This run uses the ASAP7 PDK with modified .lib files. The gates' delay, capacitance and power values were changed, so the results differ from those of the original ASAP7. The other PDK files (.lef, .gds, wire RC) are unchanged.

--- src/rtl/winograd_dot8.sv ---
// Two-stage Winograd pair-product core: pre-add, multiply, pairwise add.
// WINOGRAD_INPUT_REG_EN adds an input register stage (latency 3).
module winograd_dot8 #(
  parameter  int IN_SIZE_0 = 8,
  parameter  int IN_SIZE_1 = 8,
  localparam int OUT_SIZE  = 2*(IN_SIZE_1+1)+6
) (
  input  logic                          clk_i,
  input  logic                          rst_ni,
  input  logic [7:0][IN_SIZE_0-1:0]     in_0_i,
  input  logic [7:0][IN_SIZE_1-1:0]     in_1_i,
  output logic [1:0][OUT_SIZE-1:0]      out_o
);

  localparam int EW = IN_SIZE_1 + 1;
  localparam int PW = 2 * EW;

  logic [7:0][IN_SIZE_0-1:0] a;
  logic [7:0][IN_SIZE_1-1:0] b;

`ifdef WINOGRAD_INPUT_REG_EN
  always_ff @(posedge clk_i or negedge rst_ni) begin
    if (!rst_ni) begin
      a <= '0;
      b <= '0;
    end else begin
      a <= in_0_i;
      b <= in_1_i;
    end
  end
`else
  assign a = in_0_i;
  assign b = in_1_i;
`endif

  logic signed [EW-1:0] s [4];
  logic signed [EW-1:0] t [4];
  logic signed [PW-1:0] p_d [4];
  logic signed [PW-1:0] p_q [4];

  // A lanes are no wider than B, so EW bits hold either sum exactly
  always_comb begin
    for (int k = 0; k < 4; k++) begin
      s[k]   = EW'($signed(a[2*k+1])) + EW'($signed(b[2*k]));
      t[k]   = EW'($signed(a[2*k]))   + EW'($signed(b[2*k+1]));
      p_d[k] = PW'(s[k]) * PW'(t[k]);
    end
  end

  always_ff @(posedge clk_i or negedge rst_ni) begin
    if (!rst_ni) begin
      for (int k = 0; k < 4; k++) p_q[k] <= '0;
    end else begin
      for (int k = 0; k < 4; k++) p_q[k] <= p_d[k];
    end
  end

  always_ff @(posedge clk_i or negedge rst_ni) begin
    if (!rst_ni) begin
      out_o <= '0;
    end else begin
      out_o[0] <= OUT_SIZE'(p_q[0]) + OUT_SIZE'(p_q[1]);
      out_o[1] <= OUT_SIZE'(p_q[2]) + OUT_SIZE'(p_q[3]);
    end
  end

endmodule

--- config.mk ---
export PLATFORM = asap7
export DESIGN_NAME = winograd_dot8
export DESIGN_NICKNAME = d
export VERILOG_FILES = /design/src/rtl/winograd_dot8.sv
export SDC_FILE = /design/constraint.sdc
export NUM_CORES = 1
export LEC_CHECK = 0
export BC_NLDM_LIB_FILES = /design/modified/asap7sc7p5t_AO_RVT_FF_nldm_211120.lib /design/modified/asap7sc7p5t_INVBUF_RVT_FF_nldm_220122.lib /design/modified/asap7sc7p5t_OA_RVT_FF_nldm_211120.lib /design/modified/asap7sc7p5t_SIMPLE_RVT_FF_nldm_211120.lib /design/modified/asap7sc7p5t_SEQ_RVT_FF_nldm_220123.lib
export BUFFER_PORTS_ARGS = -buffer_cell BUFx2_ASAP7_75t_R
export CAP_MARGIN = 5
export CORE_ASPECT_RATIO = 0.75
export CORE_MARGIN = 1
export CORE_UTILIZATION = 62
export CORNER = BC
export DETAILED_ROUTE_END_ITERATION = 6
export GPL_TIMING_DRIVEN = 0
export PLACE_DENSITY = 0.89
export SLEW_MARGIN = 20
export SYNTH_ARGS = -nofsm -noshare
export SYNTH_HDL_FRONTEND = slang
export SYNTH_SLANG_ARGS = --single-unit
--- constraint.sdc ---
# times in ps, capacitances in fF
create_clock -name clk_i -period 1300 [get_ports clk_i]
set_input_delay 325 -clock clk_i [delete_from_list [all_inputs] [get_ports clk_i]]
set_output_delay 325 -clock clk_i [all_outputs]
set_load 1 [all_outputs]
--- asap7_excerpts/config.mk ---
# Excerpt of asap7/config.mk
# The design's config.mk overrides what is set with ?=.
export DONT_USE_CELLS          = *x1p*_ASAP7* *xp*_ASAP7*
export DONT_USE_CELLS          += SDF* ICG*
export PLACE_DENSITY ?= 0.60
export MIN_ROUTING_LAYER       ?= M2
export MIN_CLK_ROUTING_LAYER   ?= M4
export MAX_ROUTING_LAYER       ?= M7
--- asap7_excerpts/tech.lef ---
# Excerpt of asap7/lef/asap7_tech_1x_201209.lef
LAYER M1
  TYPE ROUTING ;
  DIRECTION VERTICAL ;
  PITCH 0.036 ;
  WIDTH 0.018 ;
END M1
LAYER M2
  TYPE ROUTING ;
  DIRECTION HORIZONTAL ;
  WIDTH 0.018 ;
  PITCH 0.045 0.036 ;
END M2
LAYER M3
  TYPE ROUTING ;
  DIRECTION VERTICAL ;
  PITCH 0.036 ;
  WIDTH 0.018 ;
END M3
LAYER M4
  TYPE ROUTING ;
  DIRECTION HORIZONTAL ;
  PITCH 0.048 ;
  WIDTH 0.024 ;
END M4
LAYER M5
  TYPE ROUTING ;
  DIRECTION VERTICAL ;
  PITCH 0.048 ;
  WIDTH 0.024 ;
END M5
LAYER M6
  TYPE ROUTING ;
  DIRECTION HORIZONTAL ;
  PITCH 0.064 ;
  WIDTH 0.032 ;
END M6
LAYER M7
  TYPE ROUTING ;
  DIRECTION VERTICAL ;
  PITCH 0.064 ;
  WIDTH 0.032 ;
  TYPE ROUTING ;
  DIRECTION VERTICAL ;
END M7
# Excerpt of asap7/lef/asap7sc7p5t_28_R_1x_220121a.lef
SITE asap7sc7p5t
  CLASS CORE ;
  SIZE 0.054 BY 0.270 ;
END asap7sc7p5t
--- asap7_excerpts/setRC.tcl ---
# Excerpt of asap7/setRC.tcl
# Resistance in kohm and capacitance in fF, per um of wire. Final timing uses extracted values instead.
set_layer_rc -layer M2 -resistance 4.62311E-02 -capacitance 1.84542E-01
set_layer_rc -layer M3 -resistance 3.63251E-02 -capacitance 1.53955E-01
set_layer_rc -layer M4 -resistance 2.03083E-02 -capacitance 1.89434E-01
set_layer_rc -layer M5 -resistance 1.93005E-02 -capacitance 1.71593E-01
set_layer_rc -layer M6 -resistance 1.18619E-02 -capacitance 1.76146E-01
set_layer_rc -layer M7 -resistance 1.25311E-02 -capacitance 1.47030E-01
set_wire_rc -signal -resistance 3.23151E-02 -capacitance 1.73323E-01
set_wire_rc -clock -resistance 5.13971E-02 -capacitance 1.44549E-01
--- asap7_excerpts/modified/cells.lib ---
/* modified .lib (not the original values) */
/* Excerpt of the modified library that the flow read. Cells: for some kinds of gate, the type with
   the most instances after synthesis (run 1). Some cells of the worst setup path after layout (run
   1) are included. Some of that path's arcs have their delay table, with only the index points near
   the path's slews and loads. Where several tables fit an arc's edges, the slowest sets its delay;
   tables that set no delay on this path are left out. The other tables are samples, cut to their
   first index points. All files have the units and conditions of the first. Other cells, attributes
   and tables are omitted. */
/* /design/modified/asap7sc7p5t_AO_RVT_FF_nldm_211120.lib (modified) */
library (asap7sc7p5t_AO_RVT_FF_nldm_211120) {
  delay_model : table_lookup;
  capacitive_load_unit (1,ff);
  leakage_power_unit : "1pW";
  time_unit : "1ps";
  voltage_unit : "1V";
  nom_voltage : 0.77;
  lu_table_template (delay_template_7x7_x1) {
    variable_1 : input_net_transition;
    variable_2 : total_output_net_capacitance;
  }
  cell (AO21x1_ASAP7_75t_R) {
    area : 0.08748;
    leakage_power () {
      value : 127.944;
    }
    pin (Y) {
      direction : output;
      function : "(A1 * A2) + (B)";
      timing () {
        related_pin : "A2";
        timing_sense : positive_unate;
        timing_type : combinational;
        cell_rise (delay_template_7x7_x1) {
          index_1 ("10, 20");
          index_2 ("0.72, 1.44");
          values ( \
            "12.258, 14.2759", \
            "14.1895, 16.2568" \
          );
        }
      }
    }
    pin (A1) {
      direction : input;
      capacitance : 0.682009;
      rise_capacitance : 0.682009;
      fall_capacitance : 0.672757;
    }
    pin (A2) {
      direction : input;
      capacitance : 0.69759;
      rise_capacitance : 0.69759;
      fall_capacitance : 0.697401;
    }
    pin (B) {
      direction : input;
      capacitance : 0.697909;
      rise_capacitance : 0.6895;
      fall_capacitance : 0.697909;
    }
  }
}
/* /design/modified/asap7sc7p5t_INVBUF_RVT_FF_nldm_220122.lib (modified) */
library (asap7sc7p5t_INVBUF_RVT_FF_nldm_211120) {
  lu_table_template (delay_template_7x7_x1) {
    variable_1 : input_net_transition;
    variable_2 : total_output_net_capacitance;
  }
  cell (BUFx2_ASAP7_75t_R) {
    area : 0.0729;
    leakage_power () {
      value : 135.687;
    }
    pin (Y) {
      direction : output;
      function : "A";
      timing () {
        related_pin : "A";
        timing_sense : positive_unate;
        timing_type : combinational;
        cell_fall (delay_template_7x7_x1) {
          index_1 ("5, 10, 20");
          index_2 ("1.44, 2.88, 5.76, 11.52");
          values ( \
            "15.4044, 17.9463, 22.3341, 30.3174", \
            "17.2879, 19.8319, 24.186, 32.1669", \
            "20.8824, 23.4363, 27.7935, 35.7259" \
          );
        }
      }
    }
    pin (A) {
      direction : input;
      capacitance : 0.519338;
      rise_capacitance : 0.519338;
      fall_capacitance : 0.519035;
    }
  }
  cell (INVx1_ASAP7_75t_R) {
    area : 0.04374;
    leakage_power () {
      value : 77.3004;
    }
    pin (Y) {
      direction : output;
      function : "!A";
      timing () {
        related_pin : "A";
        timing_sense : negative_unate;
        timing_type : combinational;
        cell_rise (delay_template_7x7_x1) {
          index_1 ("40, 80");
          index_2 ("5.76, 11.52");
          values ( \
            "32.139, 48.1747", \
            "43.2635, 62.6782" \
          );
        }
      }
    }
    pin (A) {
      direction : input;
      capacitance : 0.752088;
      rise_capacitance : 0.752046;
      fall_capacitance : 0.752088;
    }
  }
}
/* /design/modified/asap7sc7p5t_OA_RVT_FF_nldm_211120.lib (modified) */
library (asap7sc7p5t_OA_RVT_FF_nldm_211120) {
  lu_table_template (delay_template_7x7_x1) {
    variable_1 : input_net_transition;
    variable_2 : total_output_net_capacitance;
  }
  cell (OA21x2_ASAP7_75t_R) {
    area : 0.10206;
    leakage_power () {
      value : 237.97;
    }
    pin (Y) {
      direction : output;
      function : "(A1 * B) + (A2 * B)";
      timing () {
        related_pin : "A2";
        timing_sense : positive_unate;
        timing_type : combinational;
        cell_rise (delay_template_7x7_x1) {
          index_1 ("5, 10");
          index_2 ("1.44, 2.88");
          values ( \
            "13.2364, 15.4457", \
            "14.4356, 16.6445" \
          );
        }
      }
    }
    pin (A1) {
      direction : input;
      capacitance : 0.674009;
      rise_capacitance : 0.665031;
      fall_capacitance : 0.674009;
    }
    pin (A2) {
      direction : input;
      capacitance : 0.706854;
      rise_capacitance : 0.706854;
      fall_capacitance : 0.706779;
    }
    pin (B) {
      direction : input;
      capacitance : 0.69359;
      rise_capacitance : 0.69359;
      fall_capacitance : 0.685885;
    }
  }
}
/* /design/modified/asap7sc7p5t_SIMPLE_RVT_FF_nldm_211120.lib (modified) */
library (asap7sc7p5t_SIMPLE_RVT_FF_nldm_250407) {
  lu_table_template (delay_template_7x7) {
    variable_1 : input_net_transition;
    variable_2 : total_output_net_capacitance;
  }
  power_lut_template (power_template_7x7) {
    variable_1 : input_transition_time;
    variable_2 : total_output_net_capacitance;
  }
  cell (AND2x2_ASAP7_75t_R) {
    area : 0.08748;
    cell_leakage_power : 136.17;
    leakage_power () {
      value : 136.17;
    }
    pin (Y) {
      direction : output;
      function : "(A * B)";
      timing () {
        related_pin : "B";
        timing_sense : positive_unate;
        timing_type : combinational;
        cell_rise (delay_template_7x7) {
          index_1 ("40, 80");
          index_2 ("1.44, 2.88, 5.76");
          values ( \
            "16.206, 18.0673, 21.2812", \
            "19.5545, 21.4499, 24.6879" \
          );
        }
      }
    }
    pin (A) {
      direction : input;
      capacitance : 0.616424;
      rise_capacitance : 0.616424;
      fall_capacitance : 0.604117;
    }
    pin (B) {
      direction : input;
      capacitance : 0.628942;
      rise_capacitance : 0.627992;
      fall_capacitance : 0.628942;
    }
  }
  cell (FAx1_ASAP7_75t_R) {
    area : 0.20412;
    cell_leakage_power : 173.062;
    leakage_power () {
      value : 173.062;
    }
    pin (CON) {
      direction : output;
      function : "(!A * !B) + (!A * !CI) + (!B * !CI)";
      internal_power () {
        related_pin : "CI";
        rise_power (power_template_7x7) {
          index_1 ("5, 10");
          index_2 ("0.72, 1.44, 2.88");
          values ( \
            "0.355191, 0.357638, 0.35944", \
            "0.349964, 0.3538, 0.357114" \
          );
        }
      }
    }
    pin (SN) {
      direction : output;
      function : "(A * B * !CI) + (A * !B * CI) + (!A * B * CI) + (!A * !B * !CI)";
      timing () {
        related_pin : "CI";
        timing_sense : positive_unate;
        timing_type : combinational;
        when : "(!A * B)";
        cell_fall (delay_template_7x7) {
          index_1 ("10, 20");
          index_2 ("2.88, 5.76");
          values ( \
            "63.1381, 104.292", \
            "66.6522, 107.879" \
          );
        }
      }
    }
    pin (A) {
      direction : input;
      capacitance : 2.69713;
      rise_capacitance : 2.69713;
      fall_capacitance : 2.69465;
    }
    pin (B) {
      direction : input;
      capacitance : 2.95941;
      rise_capacitance : 2.9551;
      fall_capacitance : 2.95941;
    }
    pin (CI) {
      direction : input;
      capacitance : 2.1797;
      rise_capacitance : 2.17673;
      fall_capacitance : 2.1797;
    }
  }
  cell (NAND2x1_ASAP7_75t_R) {
    area : 0.08748;
    cell_leakage_power : 184.017;
    leakage_power () {
      value : 184.017;
    }
    pin (Y) {
      direction : output;
      function : "(!A) + (!B)";
      timing () {
        related_pin : "A";
        timing_sense : negative_unate;
        timing_type : combinational;
        cell_rise (delay_template_7x7) {
          index_1 ("5, 10, 20");
          index_2 ("0.72, 1.44, 2.88");
          values ( \
            "6.1264, 7.70819, 10.7829", \
            "7.42124, 9.01248, 12.1082", \
            "9.7125, 11.6058, 14.8236" \
          );
        }
      }
    }
    pin (A) {
      direction : input;
      capacitance : 1.29478;
      rise_capacitance : 1.29478;
      fall_capacitance : 1.25437;
    }
    pin (B) {
      direction : input;
      capacitance : 1.29666;
      rise_capacitance : 1.29473;
      fall_capacitance : 1.29666;
    }
  }
  cell (NOR2x1_ASAP7_75t_R) {
    area : 0.08748;
    cell_leakage_power : 76.149;
    leakage_power () {
      value : 76.149;
    }
    pin (Y) {
      direction : output;
      function : "(!A * !B)";
    }
    pin (A) {
      direction : input;
      capacitance : 1.29643;
      rise_capacitance : 1.25277;
      fall_capacitance : 1.29643;
    }
    pin (B) {
      direction : input;
      capacitance : 1.31399;
      rise_capacitance : 1.31399;
      fall_capacitance : 1.31165;
    }
  }
  cell (NOR2x2_ASAP7_75t_R) {
    area : 0.1458;
    pin (Y) {
      direction : output;
      function : "(!A * !B)";
      timing () {
        related_pin : "B";
        timing_sense : negative_unate;
        timing_type : combinational;
        cell_rise (delay_template_7x7) {
          index_1 ("10, 20");
          index_2 ("1.44, 2.88");
          values ( \
            "8.30319, 10.6333", \
            "10.2758, 13.3623" \
          );
        }
      }
    }
    pin (A) {
      direction : input;
      capacitance : 2.50889;
      rise_capacitance : 2.42615;
      fall_capacitance : 2.50889;
    }
    pin (B) {
      direction : input;
      capacitance : 2.64963;
      rise_capacitance : 2.64963;
      fall_capacitance : 2.64461;
    }
  }
  cell (OR2x2_ASAP7_75t_R) {
    area : 0.08748;
    cell_leakage_power : 186.898;
    leakage_power () {
      value : 186.898;
    }
    pin (Y) {
      direction : output;
      function : "(A) + (B)";
      timing () {
        related_pin : "B";
        timing_sense : positive_unate;
        timing_type : combinational;
        cell_rise (delay_template_7x7) {
          index_1 ("40, 80");
          index_2 ("1.44, 2.88");
          values ( \
            "21.9, 24.3302", \
            "27.0379, 29.5831" \
          );
        }
      }
    }
    pin (A) {
      direction : input;
      capacitance : 0.688943;
      rise_capacitance : 0.673813;
      fall_capacitance : 0.688943;
    }
    pin (B) {
      direction : input;
      capacitance : 0.68645;
      rise_capacitance : 0.68645;
      fall_capacitance : 0.685765;
    }
  }
  cell (TIEHIx1_ASAP7_75t_R) {
    area : 0.04374;
    cell_leakage_power : 2.03239;
    leakage_power () {
      value : 2.03239;
    }
    pin (H) {
      direction : output;
      function : "1";
    }
  }
  cell (XNOR2x2_ASAP7_75t_R) {
    area : 0.16038;
    cell_leakage_power : 243.897;
    leakage_power () {
      value : 243.897;
    }
    pin (Y) {
      direction : output;
      function : "(A * B) + (!A * !B)";
      timing () {
        related_pin : "B";
        timing_sense : non_unate;
        timing_type : combinational;
        cell_rise (delay_template_7x7) {
          index_1 ("5, 10, 20");
          index_2 ("1.44, 2.88");
          values ( \
            "21.4972, 23.9067", \
            "23.0529, 25.4549", \
            "25.8452, 28.2458" \
          );
        }
      }
      internal_power () {
        related_pin : "B";
        rise_power (power_template_7x7) {
          index_1 ("5, 10");
          index_2 ("1.44, 2.88, 5.76");
          values ( \
            "0.999383, 1.01515, 1.02854", \
            "0.989836, 1.00466, 1.01887" \
          );
        }
      }
    }
    pin (A) {
      direction : input;
      capacitance : 1.08224;
      rise_capacitance : 1.07583;
      fall_capacitance : 1.08224;
    }
    pin (B) {
      direction : input;
      capacitance : 1.01434;
      rise_capacitance : 1.01434;
      fall_capacitance : 0.918217;
    }
  }
}
/* /design/modified/asap7sc7p5t_SEQ_RVT_FF_nldm_220123.lib (modified) */
library (asap7sc7p5t_SEQ_RVT_FF_nldm_220123) {
  lu_table_template (delay_template_7x7) {
    variable_1 : input_net_transition;
    variable_2 : total_output_net_capacitance;
  }
  power_lut_template (passive_power_template_7x1) {
    variable_1 : input_transition_time;
  }
  cell (DFFASRHQNx1_ASAP7_75t_R) {
    area : 0.37908;
    leakage_power () {
      value : 465.237;
    }
    pin (QN) {
      direction : output;
      function : "IQN";
      timing () {
        related_pin : "CLK";
        timing_sense : non_unate;
        timing_type : rising_edge;
        cell_rise (delay_template_7x7) {
          index_1 ("5, 10");
          index_2 ("0.72, 1.44");
          values ( \
            "33.9884, 37.2377", \
            "35.3823, 38.6409" \
          );
        }
      }
    }
    pin (CLK) {
      direction : input;
      capacitance : 0.558499;
      rise_capacitance : 0.558499;
      fall_capacitance : 0.558283;
      internal_power () {
        when : "(!D * !RESETN * !SETN * !QN)";
        rise_power (passive_power_template_7x1) {
          index_1 ("5, 10, 20");
          values ( \
            "0.2676, 0.263728, 0.259978" \
          );
        }
      }
    }
    pin (D) {
      direction : input;
      capacitance : 0.692006;
      rise_capacitance : 0.692006;
      fall_capacitance : 0.688767;
    }
    pin (RESETN) {
      direction : input;
      capacitance : 0.891229;
      rise_capacitance : 0.891229;
      fall_capacitance : 0.888336;
    }
    pin (SETN) {
      direction : input;
      capacitance : 1.29255;
      rise_capacitance : 1.28994;
      fall_capacitance : 1.29255;
    }
    ff (IQN,IQNN) {
      clear : "!SETN";
      clocked_on : "CLK";
      next_state : "!D";
      preset : "!RESETN";
    }
  }
}
The following results are with the modified .lib, not the original.
### Use of the excerpt's cells after synthesis (run 1)

Cells by type
* INVx1: count 466, total area 20.383 um2
* FAx1: count 274, total area 55.929 um2
* XNOR2x2: count 252, total area 40.416 um2
* AND2x2: count 230, total area 20.120 um2
* NAND2x1: count 114, total area 9.973 um2
* DFFASRHQNx1: count 110, total area 41.699 um2
* NOR2x1: count 81, total area 7.086 um2
* OR2x2: count 72, total area 6.299 um2
* BUFx2: count 61, total area 4.447 um2
* AO21x1: count 59, total area 5.161 um2
* OA21x2: count 39, total area 3.980 um2
* NOR2x2: count 1, total area 0.146 um2
* TIEHIx1: count 1, total area 0.044 um2
* other types (36): count 460, total area 62.752 um2
* all cells: count 2220, total area 278.434 um2

### Worst setup path after layout (run 1), arc by arc

Extracted parasitics: loads include the wires, and delays are computed at the effective capacitance, not at the whole load.

* path kind: input to register
* input arrival: 325.0 ps

Arcs
* BUFx2: pins A -> Y, edges fall -> fall, input wire delay 0.1 ps, input transition 0.4 ps, load capacitance 3.81 fF, cell delay 17.2 ps, arrival at the output 342.3 ps
* AND2x2: pins A -> Y, edges fall -> fall, input wire delay 0.5 ps, input transition 15.7 ps, load capacitance 3.75 fF, cell delay 15.8 ps, arrival at the output 358.7 ps
* MAJx2: pins C -> Y, edges fall -> fall, input wire delay 0.2 ps, input transition 9.7 ps, load capacitance 1.49 fF, cell delay 23.9 ps, arrival at the output 382.8 ps
* MAJx2: pins C -> Y, edges fall -> fall, input wire delay 0.1 ps, input transition 10.3 ps, load capacitance 2.66 fF, cell delay 26.4 ps, arrival at the output 409.3 ps
* MAJx2: pins C -> Y, edges fall -> fall, input wire delay 0.1 ps, input transition 13.8 ps, load capacitance 1.46 fF, cell delay 25.0 ps, arrival at the output 434.5 ps
* MAJx2: pins C -> Y, edges fall -> fall, input wire delay 0.1 ps, input transition 10.1 ps, load capacitance 2.70 fF, cell delay 26.5 ps, arrival at the output 461.1 ps
* MAJx2: pins C -> Y, edges fall -> fall, input wire delay 0.2 ps, input transition 14.0 ps, load capacitance 1.68 fF, cell delay 25.5 ps, arrival at the output 486.7 ps
* MAJx2: pins C -> Y, edges fall -> fall, input wire delay 0.2 ps, input transition 10.9 ps, load capacitance 2.48 fF, cell delay 26.2 ps, arrival at the output 513.1 ps
* FAx1: pins CI -> SN, edges fall -> fall, input wire delay 0.2 ps, input transition 13.4 ps, load capacitance 3.27 fF, cell delay 68.7 ps, arrival at the output 582.1 ps
* INVx1: pins A -> Y, edges fall -> rise, input wire delay 0.6 ps, input transition 78.5 ps, load capacitance 9.09 fF, cell delay 52.7 ps, arrival at the output 635.4 ps
* AND2x2: pins B -> Y, edges rise -> rise, input wire delay 3.2 ps, input transition 77.2 ps, load capacitance 2.77 fF, cell delay 21.0 ps, arrival at the output 659.6 ps
* XNOR2x2: pins B -> Y, edges rise -> rise, input wire delay 0.2 ps, input transition 10.2 ps, load capacitance 1.19 fF, cell delay 22.6 ps, arrival at the output 682.4 ps
* [... 12 more ...]
* FAx1: pins B -> CON, edges fall -> rise, input wire delay 0.2 ps, input transition 31.7 ps, load capacitance 3.73 fF, cell delay 44.5 ps, arrival at the output 1044.3 ps
* OR2x2: pins B -> Y, edges rise -> rise, input wire delay 0.4 ps, input transition 67.8 ps, load capacitance 1.44 fF, cell delay 25.5 ps, arrival at the output 1070.1 ps
* AO21x1: pins A2 -> Y, edges rise -> rise, input wire delay 0.1 ps, input transition 10.0 ps, load capacitance 0.70 fF, cell delay 12.2 ps, arrival at the output 1082.4 ps
* AO21x1: pins A1 -> Y, edges rise -> rise, input wire delay 0.0 ps, input transition 7.3 ps, load capacitance 2.67 fF, cell delay 16.3 ps, arrival at the output 1098.7 ps
* AND3x1: pins A -> Y, edges rise -> rise, input wire delay 0.3 ps, input transition 17.4 ps, load capacitance 0.75 fF, cell delay 14.1 ps, arrival at the output 1113.1 ps
* OA22x2: pins A1 -> Y, edges rise -> rise, input wire delay 0.1 ps, input transition 6.8 ps, load capacitance 4.71 fF, cell delay 19.3 ps, arrival at the output 1132.5 ps
* OA21x2: pins A1 -> Y, edges rise -> rise, input wire delay 0.6 ps, input transition 16.7 ps, load capacitance 0.80 fF, cell delay 15.7 ps, arrival at the output 1148.7 ps
* OA21x2: pins A2 -> Y, edges rise -> rise, input wire delay 0.1 ps, input transition 6.0 ps, load capacitance 1.36 fF, cell delay 13.3 ps, arrival at the output 1162.1 ps
* OAI22x1: pins B1 -> Y, edges rise -> fall, input wire delay 0.1 ps, input transition 9.0 ps, load capacitance 2.37 fF, cell delay 10.1 ps, arrival at the output 1172.3 ps
* MAJx2: pins A -> Y, edges fall -> fall, input wire delay 0.2 ps, input transition 19.9 ps, load capacitance 1.75 fF, cell delay 27.3 ps, arrival at the output 1199.9 ps
* MAJx2: pins B -> Y, edges fall -> fall, input wire delay 0.1 ps, input transition 11.6 ps, load capacitance 2.68 fF, cell delay 28.3 ps, arrival at the output 1228.3 ps
* NOR2x2: pins B -> Y, edges fall -> rise, input wire delay 0.1 ps, input transition 14.3 ps, load capacitance 0.93 fF, cell delay 8.2 ps, arrival at the output 1236.6 ps

* arrival time: 1236.7 ps
* data required time: 1340.4 ps
* slack: 103.7 ps

The following results are with the modified .lib, not the original.
==> results.cfg, run 1 <==
[status]
status = complete, no violations

[synth]
ys_ff_latch = 110
synthAdderAreaFrac_pct = 27.4
synth.cell_area_sq_um = 278
post_synth.cell_area_avg_sq_um = 0.125
synthArstFlopShare_pct = 100
synthFlopType = DFFASRHQNx1
synth_compound_area_share_pct = 8.31
synth_comb_area_leader = adder cells
synth-simple-area-share_pct = 18.3
synth-seq-area-share_pct = 15.0
synth_xor_area_share_pct = 21.6
synth_warnings = 1
netlist_instances = 2220
synthDistinctLibCells = 49

[clock_tree]
clkTransAtPathRegs_ps = 21
htree_levels = 3
clock_latency_ps = 55
cts.sinks = 110
cts_buffers = 9
cts_buffer_depth = 2
cts_setup_buffers = 0
cts_tree = done
post_cts_resized = 0
hold_buffers = 0
root_buffer = BUFx8

[routing]
ant_nets = 0
drc = 0
drt-total-wl_um = 4780
wl_per_cell_um = 1.80
drt_first_pass_iters = 6
vias_per_cell = 6.86
drtIter0Drc = 364
num_vias = 18200

[cells_and_area]
multiInputGateArea_sq_um = 211
antenna_cells = 0
nFillCells = 1987
syn2layout_area_growth_pct = 8.83
nNetsFinal = 2916
drive_above_1_share_pct = 46.6
seq_area_sq_um = 41.7

[global_route]
grt.overflow.total = 0
grt_pass1_vias = 18100
grt_start_max_net_pins = 52
grt_pass1_wl_um = 8160
grt_util_all_layers_pct = 11.2

[worst_setup_path]
cp-end-kind = register
crit_path_frequent_cell = MAJx2
crit_required_ps = 1340
worstPathArrival_ps = 1237
critPathKind = input pin to register
crit_slowest_cell = FAx1
cp-start-kind = input pin
critPathMaxFanout = 8
slowest_delay_ps = 74

[placed_design]
place.gp.congestion = 0.618
dp_hpwl_um = 4250
io_buffers = 170

[sta]
finClkSkew_ps = 6.02
fin_crit_sh_pct = 92.0
layout_min_cycle_time_ps = 1196
max_freq_mhz = 836
rsz0062_at_grt = false
setup_viol = 0
tightest_slew_ps = 164
final_hold_viol_count = 0
maxSlewHeadroom_pct = 48.8
slew_violations = 0
tns_ps = 0

[floorplan]
core_sq_um = 442
dieArea_sq_um = 539
start_util_pct = 63.1
num_rows = 67
die_w_um = 26.5
ios = 178
die_y_um = 20.4

[hold_path]
holdCritPathClass = register to register

[job]
cap_violations = 0
-- layout make-up --
class                           count  share of cell area (%)
Sequential cell                   110                    13.8
Clock buffer                       10                   0.568
Clock inverter                      6                   0.370
Inverter                          468                    6.77
Tap cell                          134                    1.29
Tie cell                          110                    1.59
Buffer                             69                    1.79
Timing Repair Buffer              172                    4.31
Multi-Input combinational cell   1572                    69.6
-- layer usage --
layer,vias up,track usage (%),wire [um]
M7,-,0,0
M6,0,0,0
M5,0,1.85,118
M4,133,2.80,606
M3,1151,23.3,2460
M2,10300,26.5,1600
M1,6590,-,-
-- Yosys cell counts (14+ instances only) --
cell	instances	share of area, %
INVx1	466	7.3
FAx1	274	20
XNOR2x2	252	15
AND2x2	230	7.2
MAJx2	156	7.4
NAND2x1	114	3.6
XOR2x2	111	6.4
DFFASRHQNx1	110	15
NOR2x1	81	2.5
OR2x2	72	2.3
BUFx2	61	1.6
AO21x1	59	1.9
OA21x2	39	1.4
AND3x1	28	0.88
OA211x2	18	0.75
OA22x2	14	0.73
-- placed cells by master (no fill, tap or decap), types with 4 or more instances in the layout --
master / Yosys / routed
INVx1: 466 / 466
FAx1: 274 / 274
XNOR2x2: 252 / 252
BUFx2: 61 / 230
AND2x2: 230 / 230
MAJx2: 156 / 156
NAND2x1: 114 / 114
XOR2x2: 111 / 111
DFFASRHQNx1: 110 / 110
TIEHIx1: 1 / 110
NOR2x1: 81 / 81
OR2x2: 72 / 72
AO21x1: 59 / 59
OA21x2: 39 / 39
AND3x1: 28 / 28
OA211x2: 18 / 18
OA22x2: 14 / 14
OR4x1: 12 / 12
AO22x1: 11 / 11
OR3x1: 11 / 11
AOI21x1: 10 / 10
XNOR2x1: 10 / 10
AND4x1: 10 / 10
AO221x1: 9 / 9
BUFx8: 0 / 9
OAI21x1: 7 / 7
BUFx3: 5 / 5
OAI22x1: 5 / 5
AO211x2: 4 / 4
AO32x1: 4 / 4
AOI211x1: 4 / 4
-- state kept, by name, indices dropped and copies added (netlist names) --
signal	count
p_q	72
out_o	38
-- critical path: cells and delay by family --
family,cells,cell delay [ps]
fa+ha+maj,14,530
buf+inv,6,149
compound gates,6,87
simple gates,5,85
xor+xnor,2,52
-- worst paths after layout --
check,start,end,slack [ps],depth (start not counted)
worst max-delay path,in_0_i[40],p_q[35]$_DFF_PN0_,104,33
worst min-delay path,p_q[52]$_DFF_PN0_,out_o[16]$_DFF_PN0_,45,1
worst max register to register,p_q[0]$_DFF_PN0_,out_o[41]$_DFF_PN0_,670,25
worst min register to register,p_q[52]$_DFF_PN0_,out_o[16]$_DFF_PN0_,45,1
max in group asynchronous,rst_ni,p_q[21]$_DFF_PN0_,946,2
min in group asynchronous,rst_ni,p_q[35]$_DFF_PN0_,284,1
-- per-stage QoR --
| step | setup WS, ps | instances | cell area (sq um) | utilization, % | hold WS [ps] |
|---|---|---|---|---|---|
| detailed placement | 53.7 | 2635 | 300 | 68.0 | 46.7 |
| finish | 104 | 2651 | 303 | 68.6 | 45.2 |
| global route | 78.9 | 2651 | 303 | 68.6 | 46.7 |
| CTS | 108 | 2651 | 303 | 68.6 | 46.3 |
| floorplan | 133 | 2329 | 283 | - | 45.6 |
| global placement | 68.4 | 2633 | 300 | 67.8 | 46.7 |
-- cells by family (layout without fill, tap and decap cells) --
kind of cell	after synthesis	after routing
flops	110	110
compound gates	195	195
xor+xnor	374	374
fa+ha+maj	430	430
simple gates	573	573
other cells	1	110
buf+inv	537	725
Power of run 1 is not shown: default switching activity piles up to over one toggle a cycle in this logic, so the estimate is an artifact.
==> run 2: changes to the inputs <==
--- a/config.mk
+++ b/config.mk
@@ -10,11 +10,11 @@
 export CAP_MARGIN = 5
 export CORE_ASPECT_RATIO = 0.75
 export CORE_MARGIN = 1
-export CORE_UTILIZATION = 62
+export CORE_UTILIZATION = 67
 export CORNER = BC
 export DETAILED_ROUTE_END_ITERATION = 6
 export GPL_TIMING_DRIVEN = 0
-export PLACE_DENSITY = 0.89
+export PLACE_DENSITY = 0.95
 export SLEW_MARGIN = 20
 export SYNTH_ARGS = -nofsm -noshare
 export SYNTH_HDL_FRONTEND = slang
==> constraint.sdc (replaced) <==
# times in ps, capacitances in fF
create_clock -name clk_i -period 1440 [get_ports clk_i]
set_input_delay 360 -clock clk_i [delete_from_list [all_inputs] [get_ports clk_i]]
set_output_delay 360 -clock clk_i [all_outputs]
set_load 1 [all_outputs]
The following results are with the modified .lib, not the original.
==> run 2 against run 1 <==
Effect of this change:
- final cell count shrank 0.15%
- hold slack improved by 0.15 ps
- sequential cell count did not move
- sequential share of layout area hardly changed
- critical path depth is the same
- non-clock buffer count unchanged
- wire length up 4.2%
- register-to-register slack better by 120 ps
- setup slack improved by 92 ps
- clock skew is 0.75 ps lower
- utilization grew 4.8 points
- critical path type unchanged
==> results.cfg, run 2 (synthesis gave the netlist of run 1 again) <==
[floorplan]
die_y_um = 19.7
dieArea_sq_um = 502
num_rows = 65
start_util_pct = 67.5
die_w_um = 25.5
ios = 178
core_sq_um = 412

[global_route]
grt_start_max_net_pins = 53
grt_pass1_wl_um = 8390
grt_pass1_vias = 18400
grt_util_all_layers_pct = 12.4
grt.overflow.total = 0

[clock_tree]
cts_tree = done
root_buffer = BUFx8
cts_buffers = 9
clock_latency_ps = 54
htree_levels = 3
clkTransAtPathRegs_ps = 19
hold_buffers = 0
cts.sinks = 110
post_cts_resized = 0
cts_buffer_depth = 2
cts_setup_buffers = 0

[worst_setup_path]
reg2reg_depth = 25
rrSetupSlack_ps = 794
critPathKind = input pin to register
cp-end-kind = register
regToRegStartpoint = p_q[18]$_DFF_PN0_
crit_slowest_cell = FAx1
crit_path_frequent_cell = MAJx2
r2r_end = out_o[41]$_DFF_PN0_
crit_required_ps = 1480
cp-start-kind = input pin
slowest_delay_ps = 75
critPathMaxFanout = 8
worstPathArrival_ps = 1284

[routing]
num_vias = 18500
wl_per_cell_um = 1.88
drt-total-wl_um = 4980
vias_per_cell = 6.97
ant_nets = 0
drc = 0
drtIter0Drc = 326
drt_first_pass_iters = 4

[cells_and_area]
top_regs = p_q: 72 flops, out_o: 38 flops
antenna_cells = 0
largest_reg_flops = 72
nFillCells = 1629
top_register = p_q
layout_commonest_cell = INVx1
utilization_pct = 73.4
layout_common_cells = INVx1 (466), FAx1 (274), XNOR2x2 (252)
syn2layout_area_growth_pct = 8.68
nNetsFinal = 2916
drive_above_1_share_pct = 46.6

[sta]
tns_ps = 0
setup_viol = 0
max_freq_mhz = 804
finClkSkew_ps = 5.27
tightest_slew_ps = 162
slew_violations = 0
rsz0062_at_grt = false
layout_min_cycle_time_ps = 1244
fin_crit_sh_pct = 86.4
final_hold_viol_count = 0
maxSlewHeadroom_pct = 49.5

[hold_path]
hold-path-endpoint = out_o[40]$_DFF_PN0_
min-delay-start = p_q[16]$_DFF_PN0_
hold_depth = 1
holdCritPathClass = register to register

[placed_design]
dp_hpwl_um = 4390
io_buffers = 170
place.gp.congestion = 0.615

[job]
cap_violations = 0

[status]
status = complete, no violations
==> run 2: cell count changes in the layout (fill, tap and decap cells not counted), sizes merged <==
cell     change
INV          +1
CKINVDC      -1
==> run 2: worst max path at each step <==
| stage | from | endpoint |
|---|---|---|
| 2_1_floorplan | in_0_i[40] | p_q[35]$_DFF_PN0_ |
| 3_3_place_gp | in_0_i[40] | p_q[35]$_DFF_PN0_ |
| 3_5_place_dp | in_0_i[40] | p_q[35]$_DFF_PN0_ |
| 4_1_cts | in_0_i[40] | p_q[35]$_DFF_PN0_ |
| 5_1_grt | in_0_i[40] | p_q[35]$_DFF_PN0_ |
| 6_report | in_0_i[40] | p_q[35]$_DFF_PN0_ |
==> run 2: cell type report <==
cell class,count,area [sq um],share of cell area [%]
inverter,468,20.5,6.77
clock buffer,10,1.68,0.554
buffer,69,5.44,1.80
clock inverter,6,0.875,0.289
multi-input combinational,1572,211,69.6
tie,110,4.81,1.59
sequential,110,41.7,13.8
timing repair buffer,172,13.1,4.32
tap,130,3.79,1.25
==> run 2: metal layers <==
| metal | GRT usage [%] | routed length [um] | vias to the layer above |
|---|---|---|---|
| M6 | 0 | 0 | 0 |
| M5 | 1.94 | 116 | 2 |
| M2 | 28.3 | 1570 | 10300 |
| M4 | 3.03 | 644 | 149 |
| M3 | 27.1 | 2650 | 1370 |
| M7 | 0 | 0 | - |
| M1 | - | - | 6591 |
==> run 2: critical path, delay by kind of cell <==
kind	cells	cell delay (ps)
AO/OA/AOI/OAI	6	87
XOR/XNOR	2	52
adder cells (fa/ha/maj)	14	539
buffers and inverters	6	152
AND/OR/NAND/NOR	5	85
==> run 2: stage by stage <==
stage	std cells	cell area (sq um)	hold slack [ps]	setup WS, ps
final	2647	303	45.4	196
after global routing	2647	303	46.8	171
after CTS	2647	303	45.7	203
after detailed placement	2631	300	47.6	153
after global placement	2629	299	46.5	174
after floorplan	2329	283	45.6	238
Power of run 2 is left out for the same reason.
==> run 3: changes to the inputs <==
--- a/config.mk
+++ b/config.mk
@@ -6,9 +6,8 @@
 export NUM_CORES = 1
 export LEC_CHECK = 0
 export BC_NLDM_LIB_FILES = /design/modified/asap7sc7p5t_AO_RVT_FF_nldm_211120.lib /design/modified/asap7sc7p5t_INVBUF_RVT_FF_nldm_220122.lib /design/modified/asap7sc7p5t_OA_RVT_FF_nldm_211120.lib /design/modified/asap7sc7p5t_SIMPLE_RVT_FF_nldm_211120.lib /design/modified/asap7sc7p5t_SEQ_RVT_FF_nldm_220123.lib
-export BUFFER_PORTS_ARGS = -buffer_cell BUFx2_ASAP7_75t_R
+export BUFFER_PORTS_ARGS = -buffer_cell BUFx3_ASAP7_75t_R
 export CAP_MARGIN = 5
-export CORE_ASPECT_RATIO = 0.75
 export CORE_MARGIN = 1
 export CORE_UTILIZATION = 67
 export CORNER = BC
The following results are with the modified .lib, not the original.
==> run 3 against run 2 <==
Effect of this change:
- hold slack lost 4.6 ps
- first-iteration DRC count grew 36%
- clock skew grew 2.8 ps
- final cell count grew 0.76%
- setup slack gained 26 ps
- utilization grew 0.82 points
- critical path depth is the same
- non-clock buffer count is the same
- maximum frequency grew 2.2%
- critical path type unchanged
==> results.cfg, run 3 (synthesis gave the netlist of run 1 again) <==
[global_route]
grt_use_m4_pct = 2.16
busiest_layer = M3
grt_pass1_wl_um = 8250
grt_util_m2_pct = 26.9
grt_util_all_layers_pct = 12.1
grt_start_max_net_pins = 52
grt_pass1_vias = 18400
grt.overflow.total = 0
use_m3_pct = 27.1

[routing]
drc = 0
ant_nets = 0
drt-total-wl_um = 4810
vias_per_cell = 6.74
wl_per_cell_um = 1.80
drt_first_pass_iters = 4
num_vias = 18000
drtIter0Drc = 442

[floorplan]
die_w_um = 22.4
ios = 178
dieArea_sq_um = 501
die_y_um = 22.4
core_sq_um = 412
start_util_pct = 67.5
num_rows = 75

[worst_setup_path]
cp-start-kind = input pin
crit_path_frequent_cell = MAJx2
startpoint = in_0_i[40]
worstPathArrival_ps = 1268
crit_slowest_cell = FAx1
crit_required_ps = 1491
rrSetupSlack_ps = 806
crit_family = adder cells
slowest_delay_ps = 74
cp-end-kind = register
critPathMaxFanout = 8
critPathBufInv = 6
critPathKind = input pin to register
regToRegStartpoint = p_q[18]$_DFF_PN0_

[status]
status = complete, no violations

[clock_tree]
clkTransAtPathRegs_ps = 34
clock_latency_ps = 67
hold_buffers = 0
cts_tree = done
cts_buffer_depth = 2
cts_setup_buffers = 0
cts.sinks = 110
post_cts_resized = 0
cts_buffers = 9
root_buffer = BUFx4
htree_levels = 3

[sta]
max_freq_mhz = 821
fin_crit_sh_pct = 84.6
tightest_slew_ps = 147
slew_violations = 0
layout_min_cycle_time_ps = 1218
tns_ps = 0
finClkSkew_ps = 8.06
rsz0062_at_grt = false
final_hold_viol_count = 0
setup_viol = 0
maxSlewHeadroom_pct = 54.1

[cells_and_area]
layout_commonest_cell = INVx1
top_register = p_q
top_regs = p_q: 72 flops, out_o: 38 flops
largest_reg_flops = 72
nNetsFinal = 2916
drive_above_1_share_pct = 46.6
syn2layout_area_growth_pct = 9.90
antenna_cells = 0
layout_common_cells = INVx1 (466), FAx1 (274), XNOR2x2 (252)

[job]
cap_violations = 0

[hold_path]
min-delay-start = p_q[16]$_DFF_PN0_
holdCritPathClass = register to register

[placed_design]
dp_hpwl_um = 4220
io_buffers = 170
place.gp.congestion = 0.601
==> run 3: per-stage QoR <==
stage	hold WS, ps	utilization [%]	worst slack (ps)	instances	instance area (sq um)
6_report	40.7	74.2	222	2667	306
4_1_cts	42.1	74.2	226	2667	306
3_3_place_gp	46.5	73.4	183	2649	302
5_1_grt	42.4	74.2	197	2667	306
3_5_place_dp	47.0	73.5	162	2651	303
2_1_floorplan	45.6	-	238	2329	283
==> run 3: metal layers <==
metal | routed length, um | up-vias | part of all wire, %
M2 | 1530 | 10200 | 32
M1 | - | 6591 | -
M6 | 4 | 0 | 0.083
M4 | 491 | 130 | 10
M7 | 0 | - | 0
M3 | 2660 | 1060 | 55
M5 | 121 | 2 | 2.5
==> run 3: cell type report <==
cell class | instances | area, sq um
tie cells | 110 | 4.81
flip-flops and latches | 110 | 41.7
well taps | 150 | 4.37
plain buffers | 69 | 5.44
clock inverters | 7 | 1.97
multi-input cells | 1572 | 211
fillers | 1759 | 106
repair buffers | 172 | 15.5
inverters | 468 | 20.5
clock buffers | 9 | 0.919
==> run 3: worst register-to-register path: stages, from the launching register on <==
cell and delay [ps]:
DFFASRHQNx1 49, NOR2x1 17, FAx1 19, INVx1 16
FAx1 18, INVx1 16, FAx1 24, MAJx2 32
MAJx2 27, MAJx2 25, MAJx2 23, INVx1 11
FAx1 18, INVx1 16, FAx1 24, INVx1 18
FAx1 26, MAJx2 32, MAJx2 24, INVx1 11
FAx1 29, MAJx2 34, MAJx2 26, FAx1 28
FAx1 44, INVx1 11
==> run 3: path summary, 6_finish.rpt <==
check / to / cells past startpoint
worst max register to register: out_o[41]$_DFF_PN0_ / 25
max in group asynchronous: out_o[16]$_DFF_PN0_ / 3
min in group asynchronous: out_o[41]$_DFF_PN0_ / 1
worst max-delay path: p_q[35]$_DFF_PN0_ / 33
worst min-delay path: out_o[40]$_DFF_PN0_ / 1
worst min register to register: out_o[40]$_DFF_PN0_ / 1
Power of run 3 is left out for the same reason.
